<file path="config.mk">
export PLATFORM = ihp-sg13g2
export DESIGN_NAME = pa_core_td_gen2
export DESIGN_NICKNAME = d
export VERILOG_FILES = /design/src/rtl/pa_core_td_gen2_pkg.sv /design/src/rtl/pa_core_td_gen2_if.sv /design/src/rtl/pa_core_alu.sv /design/src/rtl/pa_core_td_gen2.sv
export SDC_FILE = /design/constraint.sdc
export NUM_CORES = 1
export LEC_CHECK = 0
export BUFFER_PORTS_ARGS = -buffer_cell sg13g2_buf_1
export CORE_MARGIN = 20
export CORE_UTILIZATION = 40
export DETAILED_ROUTE_END_ITERATION = 16
export MAX_ROUTING_LAYER = Metal4
export PLACE_DENSITY = 0.62
export REMOVE_ABC_BUFFERS = 1
export SLEW_MARGIN = 20
export SYNTH_ARGS = -nofsm -noshare
export SYNTH_HDL_FRONTEND = slang
export SYNTH_SLANG_ARGS = --single-unit
</file>
<file path="constraint.sdc">
create_clock -name clk_i -period 1.8 [get_ports clk_i]
set_input_delay 0 -clock clk_i [delete_from_list [all_inputs] [get_ports clk_i]]
set_output_delay 0 -clock clk_i [all_outputs]
set_load 0.01 [all_outputs]
</file>
<file path="src/rtl/pa_core_td_gen2_pkg.sv">
// Shared opcodes, instruction field positions and ALU source encoding
// for the pa_core_td_gen2 accumulator core.
package pa_core_pkg;

  localparam int OPC_W   = 4;
  localparam int IMM_LSB = 0;

  localparam logic [OPC_W-1:0] OP_ADD_A  = 4'b0000;
  localparam logic [OPC_W-1:0] OP_MOV_AB = 4'b0001;
  localparam logic [OPC_W-1:0] OP_IN_A   = 4'b0010;
  localparam logic [OPC_W-1:0] OP_MOV_AI = 4'b0011;
  localparam logic [OPC_W-1:0] OP_MOV_BA = 4'b0100;
  localparam logic [OPC_W-1:0] OP_ADD_B  = 4'b0101;
  localparam logic [OPC_W-1:0] OP_IN_B   = 4'b0110;
  localparam logic [OPC_W-1:0] OP_MOV_BI = 4'b0111;
  localparam logic [OPC_W-1:0] OP_OUT_A  = 4'b1000;
  localparam logic [OPC_W-1:0] OP_OUT_B  = 4'b1001;
  localparam logic [OPC_W-1:0] OP_NOP    = 4'b1010;
  localparam logic [OPC_W-1:0] OP_OUT_I  = 4'b1011;
  localparam logic [OPC_W-1:0] OP_JMP_A  = 4'b1100;
  localparam logic [OPC_W-1:0] OP_JMP_B  = 4'b1101;
  localparam logic [OPC_W-1:0] OP_JNC    = 4'b1110;
  localparam logic [OPC_W-1:0] OP_JMP_I  = 4'b1111;

  // The low two opcode bits select the adder source for every opcode.
  typedef enum logic [1:0] {
    SRC_A    = 2'b00,
    SRC_B    = 2'b01,
    SRC_IN   = 2'b10,
    SRC_ZERO = 2'b11
  } src_sel_e;

  function automatic src_sel_e op_src(input logic [OPC_W-1:0] op);
    return src_sel_e'(op[1:0]);
  endfunction

endpackage

</file>
<file path="src/rtl/pa_core_td_gen2_if.sv">
// Bundle between the core sequencer and its adder: operands and source
// select in, sum and carry-out back.
interface pa_core_td_gen2_if #(parameter int DATA_W = 4);
  import pa_core_pkg::*;

  src_sel_e          src_sel;
  logic [DATA_W-1:0] a;
  logic [DATA_W-1:0] b;
  logic [DATA_W-1:0] in_val;
  logic [DATA_W-1:0] imm;
  logic [DATA_W-1:0] sum;
  logic              carry_out;

  modport master (output src_sel, a, b, in_val, imm, input sum, carry_out);
  modport slave  (input src_sel, a, b, in_val, imm, output sum, carry_out);

endinterface

</file>
<file path="src/rtl/pa_core_alu.sv">
// Combinational source mux plus DATA_W+1 bit adder; carry-out is the
// adder's top bit.
module pa_core_alu
  import pa_core_pkg::*;
#(
  parameter int DATA_W = 4
) (
  pa_core_td_gen2_if.slave alu
);

  logic [DATA_W-1:0] src;

  // NOTE: every always_comb output gets a default first so no path can
  // leave it unassigned and infer a latch.
  always_comb begin
    src = '0;
    unique case (alu.src_sel)
      SRC_A:    src = alu.a;
      SRC_B:    src = alu.b;
      SRC_IN:   src = alu.in_val;
      SRC_ZERO: src = '0;
    endcase
  end

  assign {alu.carry_out, alu.sum} = {1'b0, src} + {1'b0, alu.imm};

endmodule

</file>
<file path="src/rtl/pa_core_td_gen2.sv">
// Parametrised A/B accumulator core with carry, JNC, stall and output strobe.
// Optional input synchroniser selected by macro PA_CORE_INPUT_SYNC_EN.
module pa_core_td_gen2
  import pa_core_pkg::*;
#(
  parameter int DATA_W  = 4,
  parameter int ADDR_W  = 4,
  parameter int INSTR_W = OPC_W + DATA_W
) (
  input  logic               clk_i,
  input  logic               rst_i,
  input  logic               en_i,
  output logic [ADDR_W-1:0]  imem_addr_o,
  input  logic [INSTR_W-1:0] imem_data_i,
  input  logic [DATA_W-1:0]  input_i,
  output logic [DATA_W-1:0]  output_o,
  output logic               output_vld_o,
  output logic               carry_o
);

  logic [OPC_W-1:0]  opcode;
  logic [DATA_W-1:0] imm;
  logic [DATA_W-1:0] in_val;

  logic [ADDR_W-1:0] pc_q, pc_d;
  logic [DATA_W-1:0] a_q, a_d;
  logic [DATA_W-1:0] b_q, b_d;
  logic [DATA_W-1:0] out_q, out_d;
  logic              vld_q, vld_d;
  logic              carry_q, carry_d;

  assign opcode = imem_data_i[INSTR_W-1 -: OPC_W];
  assign imm    = imem_data_i[IMM_LSB +: DATA_W];

`ifdef PA_CORE_INPUT_SYNC_EN
  logic [DATA_W-1:0] sync_meta_q;
  logic [DATA_W-1:0] sync_q;

  // Free-running so the synchroniser keeps tracking input_i during stalls.
  always_ff @(posedge clk_i) begin
    if (rst_i) begin
      sync_meta_q <= '0;
      sync_q      <= '0;
    end else begin
      sync_meta_q <= input_i;
      sync_q      <= sync_meta_q;
    end
  end

  assign in_val = sync_q;
`else
  assign in_val = input_i;
`endif

  pa_core_td_gen2_if #(.DATA_W(DATA_W)) alu_bus ();

  assign alu_bus.src_sel = op_src(opcode);
  assign alu_bus.a       = a_q;
  assign alu_bus.b       = b_q;
  assign alu_bus.in_val  = in_val;
  assign alu_bus.imm     = imm;

  pa_core_alu #(.DATA_W(DATA_W)) u_alu (.alu(alu_bus.slave));

  always_comb begin
    pc_d    = pc_q;
    a_d     = a_q;
    b_d     = b_q;
    out_d   = out_q;
    vld_d   = 1'b0;
    carry_d = carry_q;
    if (en_i) begin
      pc_d = pc_q + ADDR_W'(1);
      if (!opcode[OPC_W-1]) begin
        // Register writes: bit 2 picks B over A; only these touch carry.
        carry_d = alu_bus.carry_out;
        if (opcode[2]) b_d = alu_bus.sum;
        else           a_d = alu_bus.sum;
      end else begin
        case (opcode)
          OP_OUT_A, OP_OUT_B, OP_OUT_I: begin
            out_d = alu_bus.sum;
            vld_d = 1'b1;
          end
          OP_JMP_A, OP_JMP_B, OP_JMP_I: pc_d = alu_bus.sum[ADDR_W-1:0];
          OP_JNC: if (!carry_q) pc_d = imm[ADDR_W-1:0];
          default: ;
        endcase
      end
    end
  end

  // NOTE: state flops use non-blocking assignments so every flop samples
  // the pre-edge values of the others.
  always_ff @(posedge clk_i) begin
    if (rst_i) begin
      pc_q    <= '0;
      a_q     <= '0;
      b_q     <= '0;
      out_q   <= '0;
      vld_q   <= 1'b0;
      carry_q <= 1'b0;
    end else begin
      pc_q    <= pc_d;
      a_q     <= a_d;
      b_q     <= b_d;
      out_q   <= out_d;
      vld_q   <= vld_d;
      carry_q <= carry_d;
    end
  end

  assign imem_addr_o  = pc_q;
  assign output_o     = out_q;
  assign output_vld_o = vld_q;
  assign carry_o      = carry_q;

endmodule

</file>
==> results by stage, run 1 <==
CTS:
- CTS placed an instance of buf_4 at the clock tree root.
- Post-CTS timing repair inserted 0 buffers for setup.
- The clock transition at the registers of the reported paths is approximately 0.050 ns.
- The worst-case clock buffer depth is 2.
- The CTS H-tree depth is 2.
- Counting every sink on the clock net gives 18.
- In this run, post-CTS repair resized a total of 0 instances.
- The number of buffers inserted for hold repair after clock tree synthesis is 0.
- In this run, CTS created clock tree buffers numbering 5.
- The later pin in the worst-skew pair is clocked with a latency of 0.19 ns.
- The TritonCTS clock tree is done.

STA:
- The final setup TNS is 0 ns.
- The final worst slack is 0.485 ns.
- The number of max-fanout violations in the final report is 0.
- Measured against its own limit, the worst slew margin works out to 85.7%.
- The count of final max-slew check failures is 0.
- Subtracting the final worst setup slack from the clock period gives 1.32 ns.
- Dividing the final minimum period by the clock period gives between 70% and 80%.
- The final count of hold timing violations is 0.
- On the final layout, the worst clock skew is 0.00885 ns.
- The highest achievable clock rate is between 700 and 800 MHz.
- Setup repair after global routing left no endpoint under its margin.
- The measured slew at the worst slew-check pin is 0.360 ns.
- The number of failing setup endpoints in the final timing report is 0.

Critical path:
- The worst setup path is of the register to register kind.
- The worst register-to-register path ends at output_o[3].
- Tracing the worst setup path back leads to its startpoint at a_q[3].
- The required time reported for the critical path endpoint is about 1.9 ns.
- The worst setup path is captured at a register.
- The largest single stage delay on the critical path is 0.25 ns.
- Measured in cells, the most critical reg-to-reg path has a length of 6.
- The termination of the worst setup path is output_o[3].
- The data arrival time of the worst path is 1.38 ns.
- The dominant cell type by count on the critical path is mux2_1.
- The worst setup path is launched from a register.
- The largest individual stage delay along the critical path comes from the cell xor2_1.
- Setup slack on the worst reg-to-reg path comes out at 0.48 ns.
- The signal on the critical path passes through mux2_1 > mux2_2 > xor2_1 > mux2_1 > nor4_1 > a21oi_1.
- The biggest fanout along the worst timing path is 5.
- The start of the worst register-to-register path is a_q[3].

Layout:
- In the final layout, the share of cells above drive strength 1 is approximately 4.7%.
- In the layout the commonest cells are buf_1 (34), nand2_1 (25), dfrbpq_1 (18), tiehi (18).
- The repair_antennas step left the layout with diodes totalling 0.
- The multi-input gate area in the final layout is 1600 sq um.
- The most common cell after layout, fill and taps aside is buf_1.
- The total of fill cells in the finished design is 393.
- The net count of the finished layout is 250.
- Summing all flip-flop and latch instances after layout gives 882 sq um.
- The layout-stage area growth over the synthesis result is 11.2%.

Flow run:
- Max-cap violations in this run came to 0.

GRT:
- For this run, the total global-route usage over all layers was measured as 7.65%.
- The first global-routing pass estimated 8860 um of wire.
- The via count of the first global-routing pass is 1490.
- The total overflow left after global routing is 0.
- The pin count of the biggest net entering global routing is 9.
- The number of antenna violations at the first check in global routing was 0.

Die:
- The initial utilization of the core area, before any placement, comes to 43.5%.
- The I/O pin count is 25.
- The floorplan step set the die height to 122 um.
- The design received a total of 0 well taps at floorplan.
- The die footprint is 14800 sq um.
- The die outline width is 122 um.
- The number of rows created at floorplan is 20.
- The core region is around 6100 sq um.

Power:
- The clock share of power is between 20% and 30%.
- In this run the power spent charging and discharging nets is roughly 0.21 mW.
- The proportion of total power due to net switching is 22.1%.
- The internal power consumption is 0.731 mW.
- In this run the static leakage power is just over 200 nW.
- The sequential cell fraction of total power is about three fifths.
- The total power density per cell area is 317 nW/um^2.
- In this run, the combinational gates consume 16.3% of the power.
- The peak supply drop is 2.42 mV.

Route:
- The detail route stage leaves a number of antenna-violating nets equal to 0.
- After detailed routing, the total wire length is between 5000 and 6000 um.
- Using the TritonRoute via totals, the vias-per-cell ratio works out to between 6 and 7.
- The detailed router's first-iteration violation count is slightly below 90.
- After detailed routing, the average wire length per cell comes to 24.0 um.
- The count of TritonRoute iterations in the first routing pass is 4.
- The number of DRC violations after detailed routing is 0.
- Across all layers, the routed design uses 1474 vias.

Synth:
- The top cell type by total area after synthesis is dfrbpq_1.
- The area of the mapped netlist is around 2700 sq um.
- The mean cell area of the mapped netlist is 14.1 sq um.
- For this run, the number of Yosys warnings is 1.
- The synthesized design devotes to its leading area cell type 33.1% of total area.
- For this run, the register share of the synthesized area comes to 33.1%.
- In this run, distinct cell masters in the synthesized netlist total 32.
- The cell count after synthesis came out at 189.
- By area the synthesized netlist is led by dfrbpq_1 (33%), a221oi_1 (7.1%), nand2_1 (6.8%), a21oi_1 (4.4%), nor3_1 (4.1%).
- The synthesized flop and latch total is 18.

Placed design:
- At the end of routability-driven placement, the weighted congestion stood at 0.613.
- At the placement stage, the worst setup path has a slack of slightly below 0.4 ns.
- The number of I/O port buffers is 24.
- The estimated wirelength of the detail-placed design is 4410 um.

Hold path:
- The type of the worst min-delay path is input pin to register.

Status:
- The flow ran to the end, and the final reports show no timing, DRC or antenna violations.
==> power by group through the flow <==
stage	clock network [mW]	registers (mW)	logic [mW]
after floorplan	0	0.584	0.0942
after global placement	0	0.584	0.154
after detailed placement	0	0.584	0.151
after CTS	0.217	0.577	0.152
after global routing	0.234	0.579	0.169
final	0.208	0.578	0.153
==> state kept, by name (all words and copies together) (netlist names) <==
register,cells
alu_bus.b,4
output_o,4
a_q,4
imem_addr_o,4
output_vld_o,1
carry_o,1
==> kinds of logic after synthesis <==
group                  count (synthesis)  share of synthesized area, %
XOR/XNOR                               9                          4.90
multiplexers                           9                          6.40
AO/OA/AOI/OAI                         44                          18.4
other                                  1                         0.272
AND/OR/NAND/NOR                       92                          30.4
buffers and inverters                 16                          6.60
flip-flops                            18                          33.1
==> worst min-delay path by stage <==
stage | endpoint | cells after the start | start
after global placement | output_vld_o | 1 | output_vld_o
after global routing | alu_bus.b[2] | 2 | rst_i
after floorplan | a_q[0] | 1 | rst_i
final | alu_bus.b[2] | 2 | rst_i
after CTS | alu_bus.b[2] | 2 | rst_i
after detailed placement | output_vld_o | 1 | output_vld_o
==> final cells by class <==
class                      instances  area share, %
inverter                           4          0.734
clock buffer                       5           2.45
timing repair buffer              34           8.32
multi-input combinational        154           54.0
tie                               18           4.40
sequential                        18           29.7
clock inverter                     2          0.367
==> cells in the mapped netlist, drive strengths merged <==
master,count
nand2,25
dfrbpq,18
nor2,14
a21oi,13
a221oi,13
buf,12
nor3,12
nand3,11
mux2,9
o21ai,9
nor4,8
a22oi,7
nand2b,7
xnor2,7
nor2b,5
and3,4
inv,4
a21o,2
or2,2
xor2,2
and2,1
and4,1
nand3b,1
nand4,1
tiehi,1
==> critical path: cells and delay by family (launching register included) <==
family,cells,cell delay [ns]
compound gates,1,0.09
xor+xnor,1,0.25
flops,1,0.20
mux,3,0.51
simple gates,1,0.13
==> metrics by stage <==
stage | util, % | total power, mW | instances | area, sq um | hold slack, ns
6_report | 48.4 | 0.939 | 235 | 2970 | 0.0476
5_1_grt | 48.4 | 0.982 | 235 | 2970 | 0.0600
4_1_cts | 48.4 | 0.946 | 235 | 2970 | 0.0444
3_5_place_dp | 47.0 | 0.735 | 228 | 2880 | 0.237
3_3_place_gp | 47.0 | 0.738 | 228 | 2880 | 0.237
2_1_floorplan | - | 0.679 | 194 | 2640 | 0.0527
==> layer usage <==
| layer | vias to the layer above | track usage (%) | routed length, um |
|---|---|---|---|
| Metal5 | - | - | 0 |
| Metal4 | 0 | 0 | 265 |
| Metal3 | 43 | 9.41 | 2550 |
| Metal2 | 651 | 13.0 | 2830 |
| Metal1 | 780 | - | - |
No activity file was read; power rests on OpenSTA's default activity.
==> run 2, diff against run 1 <==
Clock period 1.8 ns to 1.3 ns, I/O delays scaled along.
==> results by stage, run 2 (same netlist as run 1, synthesis figures left out) <==
STA:
- The worst relative slew slack was 88.2% (was 85.7%).
- The measured slew at the worst slew-check pin is 0.296 ns (was 0.360 ns).
- The final count of hold timing violations is 0 (unchanged).
- The final clock skew is 0.00763 ns (was 0.00885 ns).
- The count of final max-slew check failures is 0 (unchanged).
- The highest achievable clock rate is 815 MHz (was 760 MHz).
- The final setup TNS was 0 ns (unchanged).
- Setup repair after global routing missed its margin: no (unchanged).
- The post-route clock period utilization is 94.4% (was 73.1%).
- The number of failing setup endpoints in the final timing report was 0 (unchanged).
- The number of max-fanout violations in the final report is 0 (unchanged).
- The post-layout minimum cycle time is 1.23 ns (was 1.32 ns).

GRT:
- The all-layer global routing usage is 7.96% (was 7.65%).
- The global-route wire length before repair is 9270 um (was 8860 um).
- The via count of the first global-routing pass is 1573 (was 1490).
- The number of antenna violations at the first check in global routing came to 0 (unchanged).
- The pin count of the biggest net entering global routing is 9 (unchanged).
- The leftover overflow at the end of global routing is 0 (unchanged).

Critical path:
- The endpoint of the worst register-to-register path was imem_addr_o[3] (was output_o[3]).
- The start of the worst register-to-register path is alu_bus.b[3] (was a_q[3]).
- The slowest cell on the critical path is dfrbpq_1 (was xor2_1).
- The required time reported for the critical path endpoint is 1.37 ns (was 1.87 ns).
- The data arrival time of the worst path is 1.30 ns (was 1.38 ns).
- The delay of the slowest critical-path stage is 0.19 ns (was 0.25 ns).
- The kind of end point of the critical path is a register (unchanged).
- The type of the setup path with the least slack is register to register (unchanged).
- The biggest fanout along the worst timing path is 8 (was 5).
- The buffers plus inverters on the worst setup path is 2 (was 0).
- The category of the worst setup path launch point is a register (unchanged).
- The family of cells with the greatest summed delay on the critical path is multiplexers (unchanged).
- The register-to-register path setup slack is 0.07 ns (was 0.48 ns).
- Cells along the critical path: mux2_1 > mux2_2 > buf_1 > or2_1 > buf_4 > a221oi_1 > nor4_2 > a21oi_1 (was mux2_1 > mux2_2 > xor2_1 > mux2_1 > nor4_1 > a21oi_1).
- The worst reg-to-reg path cell count is 8 (was 6).

CTS:
- The root buffer selected by CTS was buf_4 (unchanged).
- The TritonCTS clock tree is done (unchanged).
- The CTS H-tree depth is 2 (unchanged).
- The number of buffers inserted for hold repair after clock tree synthesis came to 0 (unchanged).
- The later-pin clock latency in the skew report was 0.19 ns (about the same).
- The worst-case clock buffer depth is 2 (unchanged).
- The number of sinks handled by clock tree synthesis is 18 (unchanged).
- The number of buffers inserted during clock tree synthesis was 5 (unchanged).
- The clock transition at the registers of the reported paths is 0.05 ns (about the same).

Power:
- The static power due to leakage came to 192 nW (was 204 nW).
- The total power density per cell area is 419 nW/um^2 (was 317 nW/um^2).
- The peak supply drop is 4.17 mV (was 2.42 mV).

Die:
- The number of tap instances is 0 (unchanged).
- The I/O pin count came to 25 (unchanged).
- The die outline width is 122 um (unchanged).
- The floorplan core area is 6130 sq um (unchanged).
- The number of rows created at floorplan is 20 (unchanged).
- The die footprint is 14800 sq um (unchanged).
- The die extent in y came to 122 um (unchanged).
- The starting density of the core was 43.5% (unchanged).

Flow run:
- The number of maximum-capacitance constraint violations is 0 (unchanged).

Route:
- The average detailed-routed wire length per instance was 23.0 um (was 24.0 um).
- The average via count per standard cell is 6.08 (was 6.27).
- The total wirelength of the detailed-routed design is 5790 um (was 5640 um).
- The count of TritonRoute iterations in the first routing pass is 4 (unchanged).
- The number of DRC violations after detailed routing came to 0 (unchanged).
- The detailed router's first-iteration violation count came to 104 (was 88).
- The post-detailed-route count of antenna-violating nets is 0 (unchanged).
- The vias after detailed routing is 1533 (was 1474).

Status:
- Run status: completed (unchanged).

Placed design:
- The estimated wirelength of the detail-placed design came to 4680 um (was 4410 um).
- The final weighted congestion in routability-driven placement is 0.613 (about the same).
- The number of I/O port buffers is 24 (unchanged).
- The placed instance area is 3000 sq um (was 2880 sq um).

Hold path:
- The type of the worst min-delay path is input pin to register (unchanged).
- The instance count along the most critical hold path was 2 (unchanged).
- The end point of the most critical hold path is alu_bus.b[0] (was alu_bus.b[2]).
- The startpoint of the tightest hold check path is rst_i (unchanged).

Layout:
- The most common cell after layout, fill and taps aside is buf_1 (unchanged).
- The share of final-layout standard cells stronger than drive strength 1 is 8.33% (was 4.68%).
- The number of nets in the final layout was 267 (was 250).
- Commonest non-fill, non-tap cells in the layout: buf_1 (46), nand2_1 (24), dfrbpq_1 (18), tiehi (18) (was buf_1 (34), nand2_1 (25), dfrbpq_1 (18), tiehi (18)).
- The total of fill cells in the finished design is 391 (was 393).
- The final antenna diode count came to 0 (unchanged).
- The layout-stage area growth over the synthesis result is 18.4% (was 11.2%).
- The final instance area is 3160 sq um (was 2970 sq um).
==> run 2: cell types whose count changed in the layout (fill, tap and decap cells not counted), moves of 2 or more <==
cell | before | now
nor4_1 | 8 | 4
buf_4 | 5 | 7
nor4_2 | 0 | 4
buf_1 | 34 | 46
buf_2 | 0 | 3
==> run 2: routing by layer <==
metal	part of all wire (%)	wire length (um)	global-route usage, %	vias to the layer above
Metal5	0	0	-	-
Metal3	44	2550	9.01	24
Metal1	-	-	-	813
Metal2	54	3130	14.5	696
Metal4	1.9	111	0	0
==> run 2: power by group <==
group | internal, mW | switching, mW
Clock | 0.146 | 0.142
Sequential | 0.785 | 0.0143
Combinational | 0.0959 | 0.139
==> run 2: through the flow <==
step / hold slack, ns / cells / setup slack, ns / power (mW) / utilization [%]
2_1_floorplan: 0.0527 / 194 / 0.180 / 0.939 / -
6_report: 0.0473 / 252 / 0.0724 / 1.32 / 51.5
3_5_place_dp: 0.238 / 243 / 0.0258 / 1.03 / 49.0
4_1_cts: 0.0451 / 250 / 0.0763 / 1.32 / 50.3
3_3_place_gp: 0.238 / 243 / 0.0489 / 1.03 / 49.0
5_1_grt: 0.0516 / 252 / 0.00839 / 1.38 / 51.5
==> run 2: worst max path at each step <==
stage / startpoint / endpoint / slack [ns] / cells past startpoint
after global placement: imem_data_i[4] / alu_bus.b[3] / 0.05 / 8
after CTS: a_q[3] / imem_addr_o[3] / 0.08 / 8
after floorplan: alu_bus.b[3] / a_q[3] / 0.18 / 6
after global routing: alu_bus.b[1] / alu_bus.b[1] / 0.008 / 7
after detailed placement: imem_data_i[4] / imem_addr_o[3] / 0.03 / 9
final: alu_bus.b[3] / imem_addr_o[3] / 0.07 / 8
==> run 2: worst reg2reg max path, stage by stage, from the launching register on <==
cell      delay [ns]
dfrbpq_1        0.19
mux2_1          0.12
mux2_2          0.15
buf_1           0.10
or2_1           0.12
buf_4           0.10
a221oi_1        0.17
nor4_2          0.08
a21oi_1         0.06
==> run 2: repair_timing <==
item | CTS | global route
setup buffers | 0 | 2
resized for setup | 0 | 7
endpoints found under the setup margin | 0 | 4
==> run 2: cell type report <==
| cell class | instances | area, sq um | area share (%) |
|---|---|---|---|
| clock buffer | 5 | 72.6 | 2.30 |
| tie | 18 | 131 | 4.14 |
| inverter | 4 | 21.8 | 0.690 |
| clock inverter | 2 | 10.9 | 0.345 |
| multi-input combinational | 154 | 1650 | 52.2 |
| sequential | 18 | 882 | 27.9 |
| timing repair buffer | 51 | 390 | 12.4 |
==> run 3, diff against run 2 <==
Settings changed: PLACE_DENSITY 0.62 to unset.
Clock period 1.3 ns to 1.6 ns, I/O delays scaled along.
==> results by stage, run 3 (same netlist as run 1, synthesis figures left out) <==
Route:
- The sum of Metal3 wire segment lengths after detailed routing is 2540 um (was 2550 um).
- The post-route Metal2 wirelength is 3010 um (was 3130 um).
- The post-detailed-route count of antenna-violating nets is 0 (unchanged).
- The vias after detailed routing is 1497 (was 1533).
- The count of TritonRoute iterations in the first routing pass came to 4 (unchanged).
- The detailed router's first-iteration violation count was 125 (was 104).
- The average via count per standard cell was 6.26 (was 6.08).
- The average detailed-routed wire length per instance came to 24.5 um (was 23.0 um).
- The number of DRC violations after detailed routing came to 0 (unchanged).
- The routed wire length on Metal4 came to 302 um (was 111 um).
- The total wirelength of the detailed-routed design was 5860 um (was 5790 um).

Placed design:
- The placed cell count is 231 (was 243).
- The final weighted congestion in routability-driven placement is 0.609 (was 0.613).
- The worst setup slack before clock tree synthesis is 0.226 ns (was 0.0258 ns).
- The estimated wirelength of the detail-placed design is 4540 um (was 4680 um).
- The number of I/O port buffers was 24 (unchanged).

GRT:
- The via count of the first global-routing pass is 1455 (was 1573).
- The number of antenna violations at the first check in global routing is 0 (unchanged).
- The all-layer global routing usage is 7.94% (was 7.96%).
- The pin count of the biggest net entering global routing came to 9 (unchanged).
- The global-route wire length before repair is 9030 um (was 9270 um).
- The leftover overflow at the end of global routing came to 0 (unchanged).

STA:
- The final worst slack came to 0.306 ns (was 0.0724 ns).
- The final setup TNS was 0 ns (unchanged).
- The worst relative slew slack is 85.3% (was 88.2%).
- Setup repair after global routing missed its margin: no (unchanged).
- The post-layout minimum cycle time is 1.29 ns (was 1.23 ns).
- The smallest hold slack came to 0.0991 ns (was 0.0473 ns).
- The highest achievable clock rate came to 773 MHz (was 815 MHz).
- The post-route clock period utilization is 80.9% (was 94.4%).
- The count of final max-slew check failures is 0 (unchanged).
- The number of failing setup endpoints in the final timing report is 0 (unchanged).
- The measured slew at the worst slew-check pin is 0.368 ns (was 0.296 ns).
- The final clock skew was 0.00573 ns (was 0.00763 ns).
- The number of max-fanout violations in the final report is 0 (unchanged).
- The final count of hold timing violations came to 0 (unchanged).

Die:
- The die extent in y is 122 um (unchanged).
- The number of tap instances is 0 (unchanged).
- The floorplan core area is 6130 sq um (unchanged).
- The number of rows created at floorplan was 20 (unchanged).
- The I/O pin count is 25 (unchanged).
- The die footprint came to 14800 sq um (unchanged).
- The die outline width is 122 um (unchanged).
- The starting density of the core is 43.5% (unchanged).

Layout:
- Commonest non-fill, non-tap cells in the layout: buf_1 (35), nand2_1 (25), dfrbpq_1 (18), tiehi (18) (was buf_1 (46), nand2_1 (24), dfrbpq_1 (18), tiehi (18)).
- The multi-input gate area in the final layout came to 1600 sq um (was 1650 sq um).
- The final antenna diode count is 0 (unchanged).
- The most common cell after layout, fill and taps aside is buf_1 (unchanged).
- The number of standard cells in the layout, taps in and fillers out is 239 (was 252).
- The total of fill cells in the finished design is 404 (was 391).
- The layout-stage area growth over the synthesis result is 12.8% (was 18.4%).
- The number of nets in the final layout is 254 (was 267).
- The share of final-layout standard cells stronger than drive strength 1 is 5.44% (was 8.33%).
- The total area of sequential cells is 882 sq um (unchanged).

CTS:
- The later-pin clock latency in the skew report is 0.19 ns (about the same).
- The number of sinks handled by clock tree synthesis is 18 (unchanged).
- The CTS H-tree depth came to 2 (unchanged).
- The TritonCTS clock tree is done (unchanged).
- The number of resized instances in the post-cts repair step is 0 (unchanged).
- The number of buffers inserted during clock tree synthesis was 5 (unchanged).
- The worst-case clock buffer depth was 2 (unchanged).
- The clock transition at the registers of the reported paths is 0.04 ns (was 0.05 ns).
- The root buffer selected by CTS was buf_4 (unchanged).

Critical path:
- The delay of the slowest critical-path stage is 0.26 ns (was 0.19 ns).
- The category of the worst setup path launch point is a register (unchanged).
- The data arrival time of the worst path was 1.37 ns (was 1.30 ns).
- The family of cells with the greatest summed delay on the critical path is multiplexers (unchanged).
- The required time reported for the critical path endpoint is 1.67 ns (was 1.37 ns).
- The slowest cell on the critical path is xor2_1 (was dfrbpq_1).
- The type of the setup path with the least slack is register to register (unchanged).
- The kind of end point of the critical path was a register (unchanged).
- The biggest fanout along the worst timing path is 5 (was 8).
- The dominant cell type by count on the critical path is mux2_1.
- The buffers plus inverters on the worst setup path is 0 (was 2).
- Cells along the critical path: mux2_1 > mux2_2 > xor2_1 > mux2_1 > nor4_1 > a21oi_1 (was mux2_1 > mux2_2 > buf_1 > or2_1 > buf_4 > a221oi_1 > nor4_2 > a21oi_1).

Flow run:
- The number of maximum-capacitance constraint violations is 0 (unchanged).

Power:
- The static power due to leakage is 198 nW (was 192 nW).
- The overall power is 1.06 mW (was 1.32 mW).
- The total power density per cell area is 353 nW/um^2 (was 419 nW/um^2).
- The peak supply drop is 1.98 mV (was 4.17 mV).

Hold path:
- The type of the worst min-delay path is input pin to register (unchanged).

Status:
- Run status: completed (unchanged).
-- run 3: cell count changes in the layout (fill, tap and decap cells not counted), sizes merged --
cell         before  now
buf              56   42
dlygate4sd3       0    1
-- run 3: where the power goes --
group / switching, mW / total [mW] / internal, mW
logic: 0.108 / 0.177 / 0.0692
registers: 0.0120 / 0.650 / 0.638
clock network: 0.115 / 0.234 / 0.119
-- run 3: repair_timing --
| action | in CTS | in global routing |
|---|---|---|
| hold buffers | 1 | 0 |
| setup buffers | 0 | 0 |
| endpoints found under the hold margin | 2 | 0 |
| setup endpoints to repair | 0 | 0 |
-- run 3: final timing paths --
kind           startpoint        endpoint  slack [ns]  cells past startpoint
min                  en_i  imem_addr_o[2]         0.1                      3
min reg2reg  alu_bus.b[2]    alu_bus.b[2]        0.30                      2
max reg2reg  alu_bus.b[3]    alu_bus.b[3]        0.31                      6
max          alu_bus.b[3]    alu_bus.b[3]        0.31                      6
-- run 3: stage by stage --
step	util (%)	cell area, sq um
floorplan	-	2640
global placement	47.4	2910
detailed placement	47.4	2910
CTS	49.1	3010
global route	49.1	3010
finish	49.1	3010
-- run 3: area by class of cell --
cell class	instances	area share, %
sequential	18	29.3
multi-input combinational	154	53.3
clock inverter	2	0.362
tie	18	4.34
timing repair buffer	38	9.59
inverter	4	0.724
clock buffer	5	2.41
-- run 3: worst register-to-register path: cells and delay by family (launching register included) --
| kind | cells | stage delay [ns] |
|---|---|---|
| AOI/OAI and AO/OA | 1 | 0.08 |
| xor gates and xnor gates | 1 | 0.26 |
| DFF | 1 | 0.19 |
| muxes | 3 | 0.52 |
| and+or+nand+nor | 1 | 0.12 |
-- run 3: metal layers --
layer	part of all wire [%]	track usage (%)	vias up
Metal4	5.2	0.0653	0
Metal3	43	8.62	41
Metal1	-	-	786
Metal2	51	14.9	670
Metal5	0	-	-
